--- src/rtl/ps2_scancode_decoder_if.sv ---
// PS/2 keyboard decoder bus: raw PS/2 lines in, decoded key event out.
// key_valid is a one-clk strobe with no ready; the consumer must capture keycode/key_make/key_ext when it is high.
interface ps2_scancode_decoder_if;
  logic       ps2_clk;
  logic       ps2_dat;
  logic [7:0] keycode;
  logic       key_make;
  logic       key_ext;
  logic       key_valid;
  logic       frame_err;
  logic [1:0] dbg_state;

  modport master (
    output ps2_clk, ps2_dat,
    input  keycode, key_make, key_ext, key_valid, frame_err, dbg_state
  );

  modport slave (
    input  ps2_clk, ps2_dat,
    output keycode, key_make, key_ext, key_valid, frame_err, dbg_state
  );
endinterface

--- src/rtl/ps2_scancode_decoder.sv ---
// PS/2 set-2 scancode receiver/decoder with E0/F0 prefix handling.
// Optional typematic repeat suppression: define PS2_TYPEMATIC_FILTER_EN.
module ps2_scancode_decoder #(
  parameter int TIMEOUT_CYCLES = 50_000,
  parameter int FILTER_LEN     = 8,
  parameter int SYNC_STAGES    = 2
) (
  input  logic                   clk,
  input  logic                   resetn,
  ps2_scancode_decoder_if.slave  ps2_bus
);

  localparam int FW = $clog2(FILTER_LEN + 1);
  localparam int TW = $clog2(TIMEOUT_CYCLES + 1);

  typedef enum logic [1:0] {
    S_IDLE   = 2'd0,
    S_DATA   = 2'd1,
    S_PARITY = 2'd2,
    S_STOP   = 2'd3
  } state_t;

  logic [SYNC_STAGES-1:0] r_clk_sync, r_dat_sync;
  logic                   r_filt_clk;
  logic [FW-1:0]          r_filt_cnt;
  logic [TW-1:0]          r_to_cnt;
  state_t                 r_state, w_state_next;
  logic [7:0]             r_shift;
  logic [2:0]             r_bitcnt;
  logic                   r_par_ok;
  logic [7:0]             r_keycode;
  logic                   r_key_make, r_key_ext, r_key_valid, r_frame_err;
  logic                   r_ext_pend, r_brk_pend;
  logic                   w_clk_s, w_dat_s, w_filt_flip, w_fall, w_timeout;
  logic                   w_byte_done, w_err;

  always_ff @(posedge clk or negedge resetn) begin
    if (!resetn) begin
      r_clk_sync <= '1;
      r_dat_sync <= '1;
    end else begin
      r_clk_sync <= {r_clk_sync[SYNC_STAGES-2:0], ps2_bus.ps2_clk};
      r_dat_sync <= {r_dat_sync[SYNC_STAGES-2:0], ps2_bus.ps2_dat};
    end
  end

  assign w_clk_s = r_clk_sync[SYNC_STAGES-1];
  assign w_dat_s = r_dat_sync[SYNC_STAGES-1];

  // The filtered clock flips on the FILTER_LEN-th consecutive differing sample; a fall is that flip from 1.
  assign w_filt_flip = (w_clk_s != r_filt_clk) && (r_filt_cnt == FW'(FILTER_LEN - 1));
  assign w_fall      = w_filt_flip && r_filt_clk;

  always_ff @(posedge clk or negedge resetn) begin
    if (!resetn) begin
      r_filt_clk <= 1'b1;
      r_filt_cnt <= '0;
    end else if (w_clk_s == r_filt_clk) begin
      r_filt_cnt <= '0;
    end else if (w_filt_flip) begin
      r_filt_clk <= w_clk_s;
      r_filt_cnt <= '0;
    end else begin
      r_filt_cnt <= r_filt_cnt + FW'(1);
    end
  end

  assign w_timeout = (r_state != S_IDLE) && !w_fall && (r_to_cnt == TW'(TIMEOUT_CYCLES - 1));

  always_ff @(posedge clk or negedge resetn) begin
    if (!resetn) begin
      r_to_cnt <= '0;
    end else if (r_state == S_IDLE || w_fall || w_timeout) begin
      r_to_cnt <= '0;
    end else begin
      r_to_cnt <= r_to_cnt + TW'(1);
    end
  end

  always_ff @(posedge clk or negedge resetn) begin
    if (!resetn) r_state <= S_IDLE;
    else         r_state <= w_state_next;
  end

  always_comb begin
    w_state_next = r_state;
    w_byte_done  = 1'b0;
    w_err        = 1'b0;
    if (w_timeout) begin
      w_state_next = S_IDLE;
      w_err        = 1'b1;
    end else if (w_fall) begin
      unique case (r_state)
        S_IDLE: begin
          if (!w_dat_s) w_state_next = S_DATA;
          else          w_err        = 1'b1;
        end
        S_DATA:   if (r_bitcnt == 3'd7) w_state_next = S_PARITY;
        S_PARITY: w_state_next = S_STOP;
        S_STOP: begin
          w_state_next = S_IDLE;
          if (w_dat_s && r_par_ok) w_byte_done = 1'b1;
          else                     w_err       = 1'b1;
        end
        default: w_state_next = S_IDLE;
      endcase
    end
  end

  always_ff @(posedge clk or negedge resetn) begin
    if (!resetn) begin
      r_shift  <= '0;
      r_bitcnt <= '0;
      r_par_ok <= 1'b0;
    end else if (w_fall) begin
      case (r_state)
        S_IDLE: r_bitcnt <= '0;
        S_DATA: begin
          r_shift  <= {w_dat_s, r_shift[7:1]};
          r_bitcnt <= r_bitcnt + 3'd1;
        end
        S_PARITY: r_par_ok <= ^{r_shift, w_dat_s};
        default: ;
      endcase
    end
  end

`ifdef PS2_TYPEMATIC_FILTER_EN
  logic       r_last_vld;
  logic [8:0] r_last;
  logic       w_same, w_suppress;
  assign w_same     = r_last_vld && (r_last == {r_ext_pend, r_shift});
  assign w_suppress = w_same && !r_brk_pend;
`endif

  always_ff @(posedge clk or negedge resetn) begin
    if (!resetn) begin
      r_keycode   <= '0;
      r_key_make  <= 1'b0;
      r_key_ext   <= 1'b0;
      r_key_valid <= 1'b0;
      r_frame_err <= 1'b0;
      r_ext_pend  <= 1'b0;
      r_brk_pend  <= 1'b0;
`ifdef PS2_TYPEMATIC_FILTER_EN
      r_last_vld  <= 1'b0;
      r_last      <= '0;
`endif
    end else begin
      r_key_valid <= 1'b0;
      r_frame_err <= w_err;
      if (w_err) begin
        r_ext_pend <= 1'b0;
        r_brk_pend <= 1'b0;
`ifdef PS2_TYPEMATIC_FILTER_EN
        r_last_vld <= 1'b0;
`endif
      end else if (w_byte_done) begin
        if (r_shift == 8'hE0) begin
          r_ext_pend <= 1'b1;
        end else if (r_shift == 8'hF0) begin
          r_brk_pend <= 1'b1;
        end else if (r_shift != 8'hE1) begin
          r_ext_pend <= 1'b0;
          r_brk_pend <= 1'b0;
`ifdef PS2_TYPEMATIC_FILTER_EN
          if (!w_suppress) begin
            r_keycode   <= r_shift;
            r_key_ext   <= r_ext_pend;
            r_key_make  <= ~r_brk_pend;
            r_key_valid <= 1'b1;
          end
          if (!r_brk_pend) begin
            r_last_vld <= 1'b1;
            r_last     <= {r_ext_pend, r_shift};
          end else if (w_same) begin
            r_last_vld <= 1'b0;
          end
`else
          r_keycode   <= r_shift;
          r_key_ext   <= r_ext_pend;
          r_key_make  <= ~r_brk_pend;
          r_key_valid <= 1'b1;
`endif
        end
      end
    end
  end

  assign ps2_bus.keycode   = r_keycode;
  assign ps2_bus.key_make  = r_key_make;
  assign ps2_bus.key_ext   = r_key_ext;
  assign ps2_bus.key_valid = r_key_valid;
  assign ps2_bus.frame_err = r_frame_err;
  assign ps2_bus.dbg_state = r_state;

endmodule

--- src/flat_wrapper.sv ---
// flat-port wrapper written by rule: the top's interface ports become plain ports
module ps2_scancode_decoder_flat 
#(
  parameter int TIMEOUT_CYCLES = 50_000,
  parameter int FILTER_LEN     = 8,
  parameter int SYNC_STAGES    = 2
)
  (clk, resetn, ps2_bus_ps2_clk, ps2_bus_ps2_dat, ps2_bus_keycode, ps2_bus_key_make, ps2_bus_key_ext, ps2_bus_key_valid, ps2_bus_frame_err, ps2_bus_dbg_state);
  ps2_scancode_decoder_if ps2_bus_i ();
  input  logic clk;
  input  logic resetn;
  input wire logic [$bits(ps2_bus_i.ps2_clk)-1:0] ps2_bus_ps2_clk;
  input wire logic [$bits(ps2_bus_i.ps2_dat)-1:0] ps2_bus_ps2_dat;
  output wire logic [$bits(ps2_bus_i.keycode)-1:0] ps2_bus_keycode;
  output wire logic [$bits(ps2_bus_i.key_make)-1:0] ps2_bus_key_make;
  output wire logic [$bits(ps2_bus_i.key_ext)-1:0] ps2_bus_key_ext;
  output wire logic [$bits(ps2_bus_i.key_valid)-1:0] ps2_bus_key_valid;
  output wire logic [$bits(ps2_bus_i.frame_err)-1:0] ps2_bus_frame_err;
  output wire logic [$bits(ps2_bus_i.dbg_state)-1:0] ps2_bus_dbg_state;
  assign ps2_bus_i.ps2_clk = ps2_bus_ps2_clk;
  assign ps2_bus_i.ps2_dat = ps2_bus_ps2_dat;
  assign ps2_bus_keycode = ps2_bus_i.keycode;
  assign ps2_bus_key_make = ps2_bus_i.key_make;
  assign ps2_bus_key_ext = ps2_bus_i.key_ext;
  assign ps2_bus_key_valid = ps2_bus_i.key_valid;
  assign ps2_bus_frame_err = ps2_bus_i.frame_err;
  assign ps2_bus_dbg_state = ps2_bus_i.dbg_state;
  ps2_scancode_decoder #(.TIMEOUT_CYCLES(TIMEOUT_CYCLES), .FILTER_LEN(FILTER_LEN), .SYNC_STAGES(SYNC_STAGES)) u_core (.clk(clk), .resetn(resetn), .ps2_bus(ps2_bus_i));
endmodule
--- config.mk ---
export PLATFORM = asap7
export DESIGN_NAME = ps2_scancode_decoder_flat
export DESIGN_NICKNAME = d
export VERILOG_FILES = /design/src/rtl/ps2_scancode_decoder_if.sv /design/src/rtl/ps2_scancode_decoder.sv /design/src/flat_wrapper.sv
export SDC_FILE = /design/constraint.sdc
export NUM_CORES = 1
export LEC_CHECK = 0
export BUFFER_PORTS_ARGS = -buffer_cell BUFx2_ASAP7_75t_R
export CORE_MARGIN = 1.5
export CORE_UTILIZATION = 60
export CORNER = BC
export DETAILED_ROUTE_END_ITERATION = 8
export GPL_TIMING_DRIVEN = 1
export PLACE_DENSITY = 0.81
export SLEW_MARGIN = 15
export SYNTH_ARGS = -nofsm -noshare
export SYNTH_HDL_FRONTEND = slang
export SYNTH_SLANG_ARGS = --single-unit
--- constraint.sdc ---
# times in ps, capacitances in fF
create_clock -name clk -period 378 [get_ports clk]
set_clock_uncertainty 20 [all_clocks]
set_input_delay 75.6 -clock clk [delete_from_list [all_inputs] [get_ports clk]]
set_output_delay 75.6 -clock clk [all_outputs]
set_load 2 [all_outputs]
## Word level (Yosys, flattened, before mapping)

Cells that the tools add are included.
W data, S select, Z words.

| operators by class | value |
|---|---|
| bitwise gates (word level) | 5 |
| eq/ne operators | 15 |
| reductions and logical operators | 24 |
| mux-type cells | 32 |
| $add $sub $neg | 3 |

Operator list:

| cell | number |
|---|---|
| $mux W1 | 22 |
| $add A16 B1 Y16 const B | 1 |
| $eq A16 B16 Y1 const B | 1 |
| $eq A8 B8 Y1 const B | 2 |
| $mux W16 | 1 |
| $reduce_and A3 Y1 | 3 |
| $reduce_xor A9 Y1 | 1 |
| $mux W2 | 4 |
| $mux W4 | 2 |
| $ne A8 B8 Y1 const B | 1 |
| $pmux W2 S4 | 1 |
| $reduce_and A2 Y1 | 4 |
| $reduce_bool A2 Y1 | 4 |
| $ne A3 B1 Y1 const B | 2 |
| $pmux W3 S2 | 1 |
| $reduce_bool A3 Y1 | 2 |
| $logic_and A1 B1 Y1 | 5 |
| $not A1 Y1 | 5 |
| $reduce_and A5 Y1 | 1 |
| $add A4 B1 Y4 const B | 1 |
| $eq A2 B2 Y1 const B | 2 |
| $eq A4 B3 Y1 const B | 1 |
| $add A3 B1 Y3 const B | 1 |
| $eq A3 B3 Y1 const B | 1 |
| 9 further kinds | 10 |

| storage, ports and cells | value |
|---|---|
| input port bits | 4 |
| register bits after elaboration | 53 |

## Depth between registers and ports, before layout

Gate-level depths: netlist of run 1.

| logic depth | value |
|---|---|
| depth in word-level cells | 9 |
| gate-level depth with buffers | 7 |

## Worst setup path before layout of run 1

Ideal clock, no wire load.

| timing path | value |
|---|---|
| path type | register to register |
| from | register u_core.r_filt_cnt[0] |
| to | register u_core.r_bitcnt[1] |
| cell stages (with the launch flop) | 8 |
| library setup time | 14.7 ps |
| arrival | 198.9 ps |
| path buffers | 2 |
| period minus slack after synthesis | 233.5 ps |
| path slack | 144.5 ps |
| path through | DFFASRHQNx1 OR3x1 OR5x1 BUFx3 OR2x2 BUFx3 OAI21x1 OA21x2 |

| between the ends | value |
|---|---|
| longest elaborated chain between the ends | 4 |

Ends and longest elaborated chain:

| item | RTL line | RTL |
|---|---|---|
| from (decl) | ps2_scancode_decoder.sv:25 | `logic [FW-1:0] r_filt_cnt;` |
| from (signal assigned) | ps2_scancode_decoder.sv:64 | `r_filt_cnt <= r_filt_cnt + FW'(1);` |
| $eq A4 B3 Y1 | ps2_scancode_decoder.sv:51 | `assign w_filt_flip = (w_clk_s != r_filt_clk) && (r_filt_cnt == FW'(FILTER_LEN - 1));` |
| $logic_and A1 B1 Y1 | ps2_scancode_decoder.sv:51 |  |
| $logic_and A1 B1 Y1 | ps2_scancode_decoder.sv:52 | `assign w_fall = w_filt_flip && r_filt_clk;` |
| $reduce_and A2 Y1 (no source line) | n/a |  |
| to (signal assigned) | ps2_scancode_decoder.sv:120 | `r_bitcnt <= r_bitcnt + 3'd1;` |
| to (decl) | ps2_scancode_decoder.sv:29 | `logic [2:0] r_bitcnt;` |

Every way passes these cells.
A chain may end at the register's enable or synchronous reset.

## Final worst setup path of run 1

| timing path | value |
|---|---|
| from | register u_core.r_state[0], in the netlist u_core.ps2_bus.dbg_state[0] |
| to | output port ps2_bus_dbg_state[0] |

RTL lines:

| item | RTL line | RTL |
|---|---|---|
| from (decl) | ps2_scancode_decoder.sv:27 | `state_t r_state, w_state_next;` |
| from (signal assigned) | ps2_scancode_decoder.sv:82 | `else r_state <= w_state_next;` |
| to (decl) | flat_wrapper.sv:19 | `output wire logic [$bits(ps2_bus_i.dbg_state)-1:0] ps2_bus_dbg_state;` |

No word-level cell between the ends.

==> results of run 1 <==
through the flow:
stage | cells | total power [W]
detailed placement | 358 | 0.000180
finish | 366 | 0.000266
global placement | 358 | 0.000180
global route | 366 | 0.000276
floorplan | 292 | 0.000173
CTS | 366 | 0.000267
layout make-up:
cell class | count | area [µm²]
fill | 329 | 16.9
tie | 53 | 2.32
multi-input combinational | 148 | 15.5
tap | 56 | 1.63
clock buffer | 8 | 0.583
sequential | 53 | 20.1
timing repair buffer | 17 | 1.24
inverter | 31 | 1.36
power groups by stage:
stage | clock network [W] | registers (W) | logic, W
floorplan | 0 | 0.000144 | 0.0000294
global placement | 0 | 0.000145 | 0.0000350
detailed placement | 0 | 0.000146 | 0.0000348
CTS | 0.0000908 | 0.000142 | 0.0000351
global route | 0.0000962 | 0.000142 | 0.0000371
finish | 0.0000895 | 0.000141 | 0.0000352
logic make-up after synthesis:
family	after synthesis	synth area share
compound gates	48	0.136
xor+xnor	13	0.0553
buf+inv	38	0.0538
flops	53	0.533
other cells	1	0.00116
simple gates	87	0.221
placed cells by master, fill, tap and decap left out, types with 2 or more instances in the layout:
cell,instances
AND3x1,18
OR5x1,2
OR3x1,13
OR3x2,2
AND2x2,8
AOI21x1,8
NAND2x1,16
OR4x1,5
BUFx2,25
XNOR2x2,9
TIEHIx1,53
OAI21x1,5
OA211x2,4
AND2x4,3
DFFASRHQNx1,53
NOR2x1,5
XOR2x2,4
OR2x2,8
AND4x1,3
INVx1,31
OA21x2,19
AO21x1,10
registers in the layout, summed over array words and instances (netlist names):
signal	cells
u_core.r_par_ok	1
u_core.r_dat_sync	2
u_core.ps2_bus.dbg_state	2
u_core.ps2_bus.key_ext	1
u_core.r_bitcnt	3
u_core.ps2_bus.frame_err	1
u_core.r_brk_pend	1
u_core.r_ext_pend	1
u_core.r_filt_cnt	4
u_core.r_to_cnt	16
u_core.ps2_bus.key_valid	1
u_core.r_clk_sync	2
u_core.r_shift	8
u_core.ps2_bus.keycode	8
u_core.ps2_bus.key_make	1
u_core.r_filt_clk	1
per-layer routing:
layer,global-route usage,share of wire
M7,0,0
M6,0,0
M5,0.0113,0.013
M4,0.0182,0.089
M3,0.113,0.50
M2,0.137,0.40
worst max path at each step:
stage                                            from              endpoint  slack, ps  cells after the start
after global routing      u_core.ps2_bus.dbg_state[0]  ps2_bus_dbg_state[0]        103                      2
after CTS                 u_core.ps2_bus.dbg_state[0]  ps2_bus_dbg_state[0]        109                      2
final                     u_core.ps2_bus.dbg_state[0]  ps2_bus_dbg_state[0]        110                      2
after global placement           u_core.r_filt_cnt[0]     u_core.r_ext_pend        124                      5
after floorplan                  u_core.r_filt_cnt[0]    u_core.r_bitcnt[1]        144                      7
after detailed placement  u_core.ps2_bus.dbg_state[0]     u_core.r_brk_pend        119                      4
==> impl_metrics.csv, run 1 <==
group,metric,value,unit
routing,drt_iter0_drc,87,
clock_network,cts_sinks,53,
routing,wl,548,µm
worst_setup_path,path_delay_family,"flip-flops",
sta,post-route-period-util,0.709,
routing,vias_per_cell,6.34,
sta,maxSlewViolCount,0,
power_and_ir_drop,p_comb_frac,0.132,
worst_setup_path,rr_worst_depth,4,
min_path,min_path_cells,1,
clock_network,cts_hold_buf,0,
clock_network,clk_latency,42,ps
sta,tightest_slew,176,ps
die,fp.dieH,10.9,µm
grt,grt.total_usage,0.0574,
sta,final-setup-viol-count,0,
yosys,synth_area,37.7,µm²
worst_setup_path,rrSetupSlack,112,ps
finish,postLayoutCoreUtil,0.717,
power_and_ir_drop,swShare,0.340,
min_path,min_path_type,"in2reg",
grt,grt_max_degree,54,
grt,grt_pass1_vias,2040,
yosys,ys_types,31,
min_path,min_to,"u_core.r_clk_sync[0]",
die,die_x,10.9,µm
sta,finalSetupTns,0,ps
place,dp_hpwl,409,µm
worst_setup_path,cp_cell_sequence,"INVx1 -> BUFx2",
sta,relSlewSlack,0.451,
worst_setup_path,critPathArrivalTime,172,ps
routing,antenna_left,0,
die,coreArea,59.6,µm²
finish,fin_nets,313,
sta,layout_min_cycle_time,268,ps
run_status,status,"complete, no violations",
min_path,min-delay-start,"ps2_bus_ps2_clk",
place,pre_cts_ws,119,ps
worst_setup_path,critPathBufInv,2,
finish,drive_gt1_frac,0.271,
routing,num_vias,2321,
finish,diodes,0,
sta,fmax,3.73,GHz
worst_setup_path,startpoint_type,"flop",
routing,wl_m2,219,µm
routing,m4_length,49,µm
power_and_ir_drop,p_sw,0.0000904,W
routing,wl_m3,272,µm
clock_network,post_cts_resize_count,0,
power_and_ir_drop,peakVddDrop,1.75,mV
yosys,avgSynthCellArea,0.157,µm²
worst_setup_path,crit_slowest_cell,"DFFASRHQNx1",
finish,fin_area,42.7,µm²
clock_network,postCtsSetupRepairBufs,0,
clock_network,cts_tree,"built",
place,io_buffers,17,
yosys,yosysWarnings,1,
grt,grt_pass1_wl,923,µm
die,start_util,0.632,
worst_setup_path,crit_type,"reg2out",
yosys,ys_ff_latch,53,
yosys,ys.flop_type,"DFFASRHQNx1",
worst_setup_path,critical_path.endpoint_type,"output pin",
sta,fin_ws,110,ps
yosys,ys_async_sr_fraction,1.00,
finish,area_delta_synth_final,13.4,%
worst_setup_path,slowest_delay,74,ps
power_and_ir_drop,cellPowerDensity,6230,mW/mm²
power_and_ir_drop,power.internal,0.000176,W
worst_setup_path,r2r-end,"u_core.r_brk_pend",
worst_setup_path,timing.rr.start,"u_core.ps2_bus.dbg_state[0]",
place,gp_congestion,0.544,
routing,post-route-drc-count,0,
clock_network,cts.reportedPaths.clkPinSlew,32,ps
clock_network,htreeDepth,2,
yosys,ys_seq_area_frac,0.533,
power_and_ir_drop,seq_power_share,0.531,
routing,drt_first_pass_iters,2,
yosys,synth_common_cells,"DFFASRHQNx1, INVx1, OA21x2",
place,dpl_cell_area,42.2,µm²
worst_setup_path,cp.required,282,ps
job,maxCapViolCount,0,
yosys,yosys.area.top_type_share,0.533,
yosys,synth.most_common_cell,"DFFASRHQNx1",
grt,gr-total-overflow,0,
sta,hold_violations,0,
sta,hold_slack,9.99,ps
yosys,yosysTopAreaCell,"DFFASRHQNx1",
die,rows,28,
routing,wl_per_cell,1.50,µm
die,dieArea,119,µm²
clock_network,clock_path_buffers,2,
power_and_ir_drop,clkPwrFrac,0.336,
worst_setup_path,crit_fanout,12,
clock_network,numCtsBuffers,5,
die,ioPinCount,18,
yosys,synthTopCellsByArea,"DFFASRHQNx1, OA21x2, AND3x1, XNOR2x2, NAND2x1",
sta,rsz0062_at_grt,"false",
yosys,syn_inst,240,
power_and_ir_drop,p_leak,19.7,nW
clock_network,root_buffer,"BUFx2",
No activity file was read; power rests on OpenSTA's default activity.
==> run 2, diff against run 1 <==
clock period = 260 ps   (was 378 ps; I/O delays follow)
==> run 2 against run 1 <==
- worst hold slack got worse by 1.1 ps
- count of clock-buffer cells in the layout decreased by 1
- cell count increased by 3.6%
- total power increased by 49%
- register-to-register slack got worse by 92 ps
- non-clock buffer count increased by 14
- worst setup slack got worse by 90 ps
- critical path depth increased by 3
- sequential share of layout area decreased by 1.3 points
- via count increased by 1.3%
- clock power increased by 52%
- global-route usage increased by 0.10 points
- largest cell class unchanged
- highest routed layer unchanged
==> impl_metrics.csv, run 2 (synthesis results as in run 1) <==
group,metric,value,unit
clock_network,root_buffer,"BUFx2",
power_and_ir_drop,power.internal,0.000265,W
power_and_ir_drop,p_leak,21.2,nW
clock_network,numCtsBuffers,5,
worst_setup_path,timing.rr.start,"u_core.r_to_cnt[0]",
worst_setup_path,critPathArrivalTime,252,ps
clock_network,htreeDepth,2,
routing,wl_per_cell,1.47,µm
finish,max_flop_register,"u_core.r_to_cnt",
finish,diodes,0,
routing,vias_per_cell,6.21,
finish,fin_nets,327,
grt,grt_pass1_wl,939,µm
place,io_buffers,17,
die,rows,28,
clock_network,cts_sinks,53,
min_path,min_path_type,"in2async",
finish,fin_cells,379,
power_and_ir_drop,seq_power_share,0.518,
worst_setup_path,cp.required,272,ps
place,dp_cells,367,
die,die_x,10.9,µm
worst_setup_path,cp_cell_sequence,"OR5x1 -> OR3x1 -> OR4x1 -> XNOR2x2 -> AND2x4",
clock_network,clock_path_buffers,2,
worst_setup_path,rrSetupSlack,20,ps
finish,drive_gt1_frac,0.300,
grt,grt_max_degree,30,
sta,final-setup-viol-count,0,
finish,largest_reg_flops,16,
routing,post-route-drc-count,0,
power_and_ir_drop,p_comb_frac,0.139,
die,ioPinCount,18,
worst_setup_path,slowest_delay,58,ps
clock_network,cts_tree,"built",
worst_setup_path,rr_worst_depth,5,
worst_setup_path,crit_fanout,7,
finish,seqCellArea,20.1,µm²
power_and_ir_drop,cellPowerDensity,9000,mW/mm²
routing,num_vias,2352,
sta,rsz0062_at_grt,"false",
finish,final_cell_mix,"DFFASRHQNx1, TIEHIx1, INVx1, BUFx2, OA21x2",
worst_setup_path,critical_path.endpoint_type,"flop",
job,maxCapViolCount,0,
die,start_util,0.632,
worst_setup_path,crit_slowest_cell,"DFFASRHQNx1",
routing,antenna_left,0,
worst_setup_path,crit_type,"reg2reg",
sta,tightest_slew,89.1,ps
clock_network,clk_latency,42,ps
run_status,status,"complete, no violations",
finish,area_delta_synth_final,16.6,%
power_and_ir_drop,peakVddDrop,3.20,mV
grt,gr-total-overflow,0,
sta,finalSetupTns,0,ps
power_and_ir_drop,swShare,0.329,
sta,post-route-period-util,0.924,
place,dp_hpwl,428,µm
grt,grt.total_usage,0.0584,
worst_setup_path,r2r-end,"u_core.r_to_cnt[15]",
finish,fill_cells,295,
sta,maxSlewViolCount,0,
sta,relSlewSlack,0.722,
routing,wl,558,µm
die,coreArea,59.6,µm²
grt,grt_pass1_vias,2129,
sta,hold_violations,0,
routing,drt_iter0_drc,65,
clock_network,cts.reportedPaths.clkPinSlew,31,ps
sta,fmax,4.16,GHz
sta,layout_min_cycle_time,240,ps
die,fp.dieH,10.9,µm
power_and_ir_drop,clkPwrFrac,0.344,
place,gp_congestion,0.540,
die,dieArea,119,µm²
worst_setup_path,startpoint_type,"flop",
power_and_ir_drop,p_sw,0.000130,W
routing,drt_first_pass_iters,4,
finish,multi_input_area,15.5,µm²
[run 2: cell types whose count changed in the layout (fill, tap and decap cells not counted), sizes merged]
cell / previous run / this run
BUF: 25 / 38
[run 2: power by group through the flow]
stage	sequential [W]	clock [W]	combinational [W]
4_1_cts	0.000205	0.000138	0.0000545
3_5_place_dp	0.000211	0	0.0000528
2_1_floorplan	0.000209	0	0.0000428
6_report	0.000205	0.000136	0.0000549
5_1_grt	0.000206	0.000145	0.0000579
3_3_place_gp	0.000210	0	0.0000521
[run 2: how the worst max path moves through the flow]
stage | from | to | cells after the start
floorplan | u_core.r_filt_cnt[0] | u_core.r_bitcnt[1] | 7
detailed placement | u_core.r_to_cnt[0] | u_core.r_to_cnt[15] | 5
CTS | u_core.r_to_cnt[0] | u_core.r_to_cnt[15] | 5
global placement | u_core.r_to_cnt[0] | u_core.r_to_cnt[15] | 5
finish | u_core.r_to_cnt[0] | u_core.r_to_cnt[15] | 5
global route | u_core.r_filt_cnt[0] | u_core.r_bitcnt[0] | 5
[run 2: final cells by class]
type / instances / area share
inverter: 31 / 0.0309
timing repair buffer: 31 / 0.0544
tie: 53 / 0.0528
tap: 56 / 0.0372
clock buffer: 7 / 0.0139
sequential: 53 / 0.457
multi-input combinational: 148 / 0.353
[run 2: routing by layer]
layer  global-route usage  wire (µm)  up-vias
M3                  0.116        275      108
M7                      0          0        -
M6                      0          0        0
M1                      -          -      910
M4                 0.0192         49       10
M2                  0.137        225     1324
M5                 0.0140          8        0
[run 2: per-stage QoR]
step                instance area (µm²)  total power (W)  utilization  hold slack [ps]  worst slack, ps
floorplan                          40.0         0.000252            -             6.21             26.5
global placement                   43.0         0.000262        0.721             10.9             24.2
detailed placement                 43.0         0.000264        0.721             11.6             22.3
CTS                                43.9         0.000397        0.737             9.84             20.3
global route                       43.9         0.000409        0.737             8.28             13.7
finish                             43.9         0.000395        0.737             8.91             19.7
[run 2: critical path: cells and delay by family, from the launching register on]
kind                      cells  cell delay (ps)
xor gates and xnor gates      1               23
DFF                           1               58
and+or+nand+nor               4              130
[run 2: timing repair]
| action | CTS | global route |
|---|---|---|
| hold endpoints to repair | 3 | 0 |
| gates resized for setup | 0 | 0 |
| hold buffers | 5 | 0 |
| setup buffers | 0 | 0 |
==> run 3, diff against run 2 <==
BUFFER_PORTS_ARGS = default   (was -buffer_cell BUFx2_ASAP7_75t_R)
DONT_BUFFER_PORTS = 1   (was default)
PLACE_DENSITY = 0.78   (was 0.81)
==> run 3 against run 2 <==
- cell area shrank 1.9%
- worst hold slack gained 1.1 ps
- sequential power is essentially flat
- cell count shrank 4.0%
- critical path depth is the same
- register-to-register slack lost 8 ps
- critical path type unchanged
- largest power group unchanged
- non-clock buffer count shrank 16
==> impl_metrics.csv, run 3 (synthesis results as in run 1) <==
group,metric,value,unit
run_status,status,"complete, no violations",
finish,fin_area,43.1,µm²
place,dp_cells,349,
min_path,min_path_type,"in2reg",
power_and_ir_drop,peakVddDrop,3.42,mV
min_path,min_path_cells,3,
worst_setup_path,critical_path.endpoint_type,"flop",
power_and_ir_drop,cellPowerDensity,10100,mW/mm²
place,dp_hpwl,416,µm
worst_setup_path,rr_worst_depth,5,
sta,hold_violations,0,
routing,wl_per_cell,1.50,µm
place,dpl_cell_area,41.6,µm²
sta,fin_ws,12.0,ps
die,fp.dieH,10.9,µm
finish,diodes,0,
place,io_buffers,0,
routing,vias_per_cell,6.37,
routing,num_vias,2318,
clock_network,clk_latency,42,ps
worst_setup_path,startpoint_type,"flop",
power_and_ir_drop,p_leak,20.4,nW
job,maxCapViolCount,0,
clock_network,clock_path_buffers,2,
die,coreArea,59.6,µm²
worst_setup_path,crit_type,"reg2reg",
die,rows,28,
clock_network,postCtsSetupRepairBufs,0,
finish,area_delta_synth_final,14.3,%
die,ioPinCount,18,
clock_network,root_buffer,"BUFx2",
finish,max_flop_register,"u_core.r_to_cnt",
clock_network,cts_tree,"built",
clock_network,cts_sinks,53,
worst_setup_path,crit_fanout,13,
place,gp_congestion,0.521,
worst_setup_path,critPathArrivalTime,267,ps
place,pre_cts_ws,17.5,ps
routing,drt_first_pass_iters,2,
routing,antenna_left,0,
worst_setup_path,cp.required,279,ps
finish,final_cell_mix,"DFFASRHQNx1, TIEHIx1, INVx1, OA21x2, AND3x1",
finish,drive_gt1_frac,0.266,
sta,post-route-period-util,0.954,
grt,grt_pass1_wl,940,µm
sta,rsz0062_at_grt,"false",
sta,relSlewSlack,0.472,
finish,largest_reg_flops,16,
sta,finalSetupTns,0,ps
routing,drt_iter0_drc,41,
grt,grt_max_degree,54,
clock_network,htreeDepth,2,
clock_network,cts.reportedPaths.clkPinSlew,31,ps
grt,gr-total-overflow,0,
grt,grt_pass1_vias,2058,
finish,fin_cells,364,
routing,post-route-drc-count,0,
sta,tightest_slew,169,ps
die,dieArea,119,µm²
sta,maxSlewViolCount,0,
die,die_x,10.9,µm
sta,layout_min_cycle_time,248,ps
grt,grt.total_usage,0.0584,
sta,final-setup-viol-count,0,
routing,wl,547,µm
sta,fmax,4.03,GHz
clock_network,numCtsBuffers,5,
finish,fin_nets,311,
die,start_util,0.632,
==> run 3: changes by cell type in the layout (fill, tap and decap cells not counted) <==
cell	change
BUFx2	-16
BUFx8	+1
BUFx12	+1
BUFx3	-1
==> run 3: worst max-delay path, cell delays in order (launching register included) <==
cell	delay, ps
DFFASRHQNx1	61
NOR3x1	15
AND4x1	32
AND4x1	41
NAND2x1	33
OA211x2	41
==> run 3: final cells by class <==
type                       count  area [µm²]
clock buffer                   8       0.948
fill                         325        16.5
inverter                      31        1.36
multi-input combinational    148        15.5
sequential                    53        20.1
tap                           56        1.63
tie                           53        2.32
timing repair buffer          15        1.21
==> run 3: final timing paths <==
kind	startpoint	endpoint	slack (ps)
min in group asynchronous	resetn	u_core.r_to_cnt[12]	22
max in group asynchronous	resetn	u_core.r_filt_clk	140
hold / removal	ps2_bus_ps2_clk	u_core.r_clk_sync[0]	10
hold reg to reg	u_core.r_dat_sync[0]	u_core.r_dat_sync[1]	12
setup reg to reg	u_core.r_filt_cnt[0]	u_core.r_brk_pend	12
setup / recovery	u_core.r_filt_cnt[0]	u_core.r_brk_pend	12
==> run 3: per-stage QoR <==
| stage | hold WS (ps) | total power [W] | utilization |
|---|---|---|---|
| floorplan | 6.21 | 0.000252 | - |
| global placement | 11.1 | 0.000255 | 0.698 |
| detailed placement | 11.4 | 0.000255 | 0.698 |
| CTS | 8.67 | 0.000439 | 0.723 |
| global route | 7.40 | 0.000453 | 0.723 |
| finish | 9.98 | 0.000437 | 0.723 |
==> run 3: where the power goes <==
group / leakage [nW] / switching [W] / internal, W
combinational: 14.3 / 0.0000279 / 0.0000259
sequential: 5.37 / 0.0000142 / 0.000190
clock: 0.750 / 0.0000917 / 0.0000872
==> run 3: what timing repair did <==
action,4_1_cts,5_1_grt
endpoints found under the hold margin,55,0
hold buffers,7,0
gates resized for setup,0,0
==> run 3: metal layers <==
metal	vias to the layer above	routed length (µm)	track usage
M1	879	-	-
M2	1312	226	0.144
M3	115	264	0.109
M4	12	47	0.0208
M5	0	9	0.0126
M6	0	0	0
M7	-	0	0
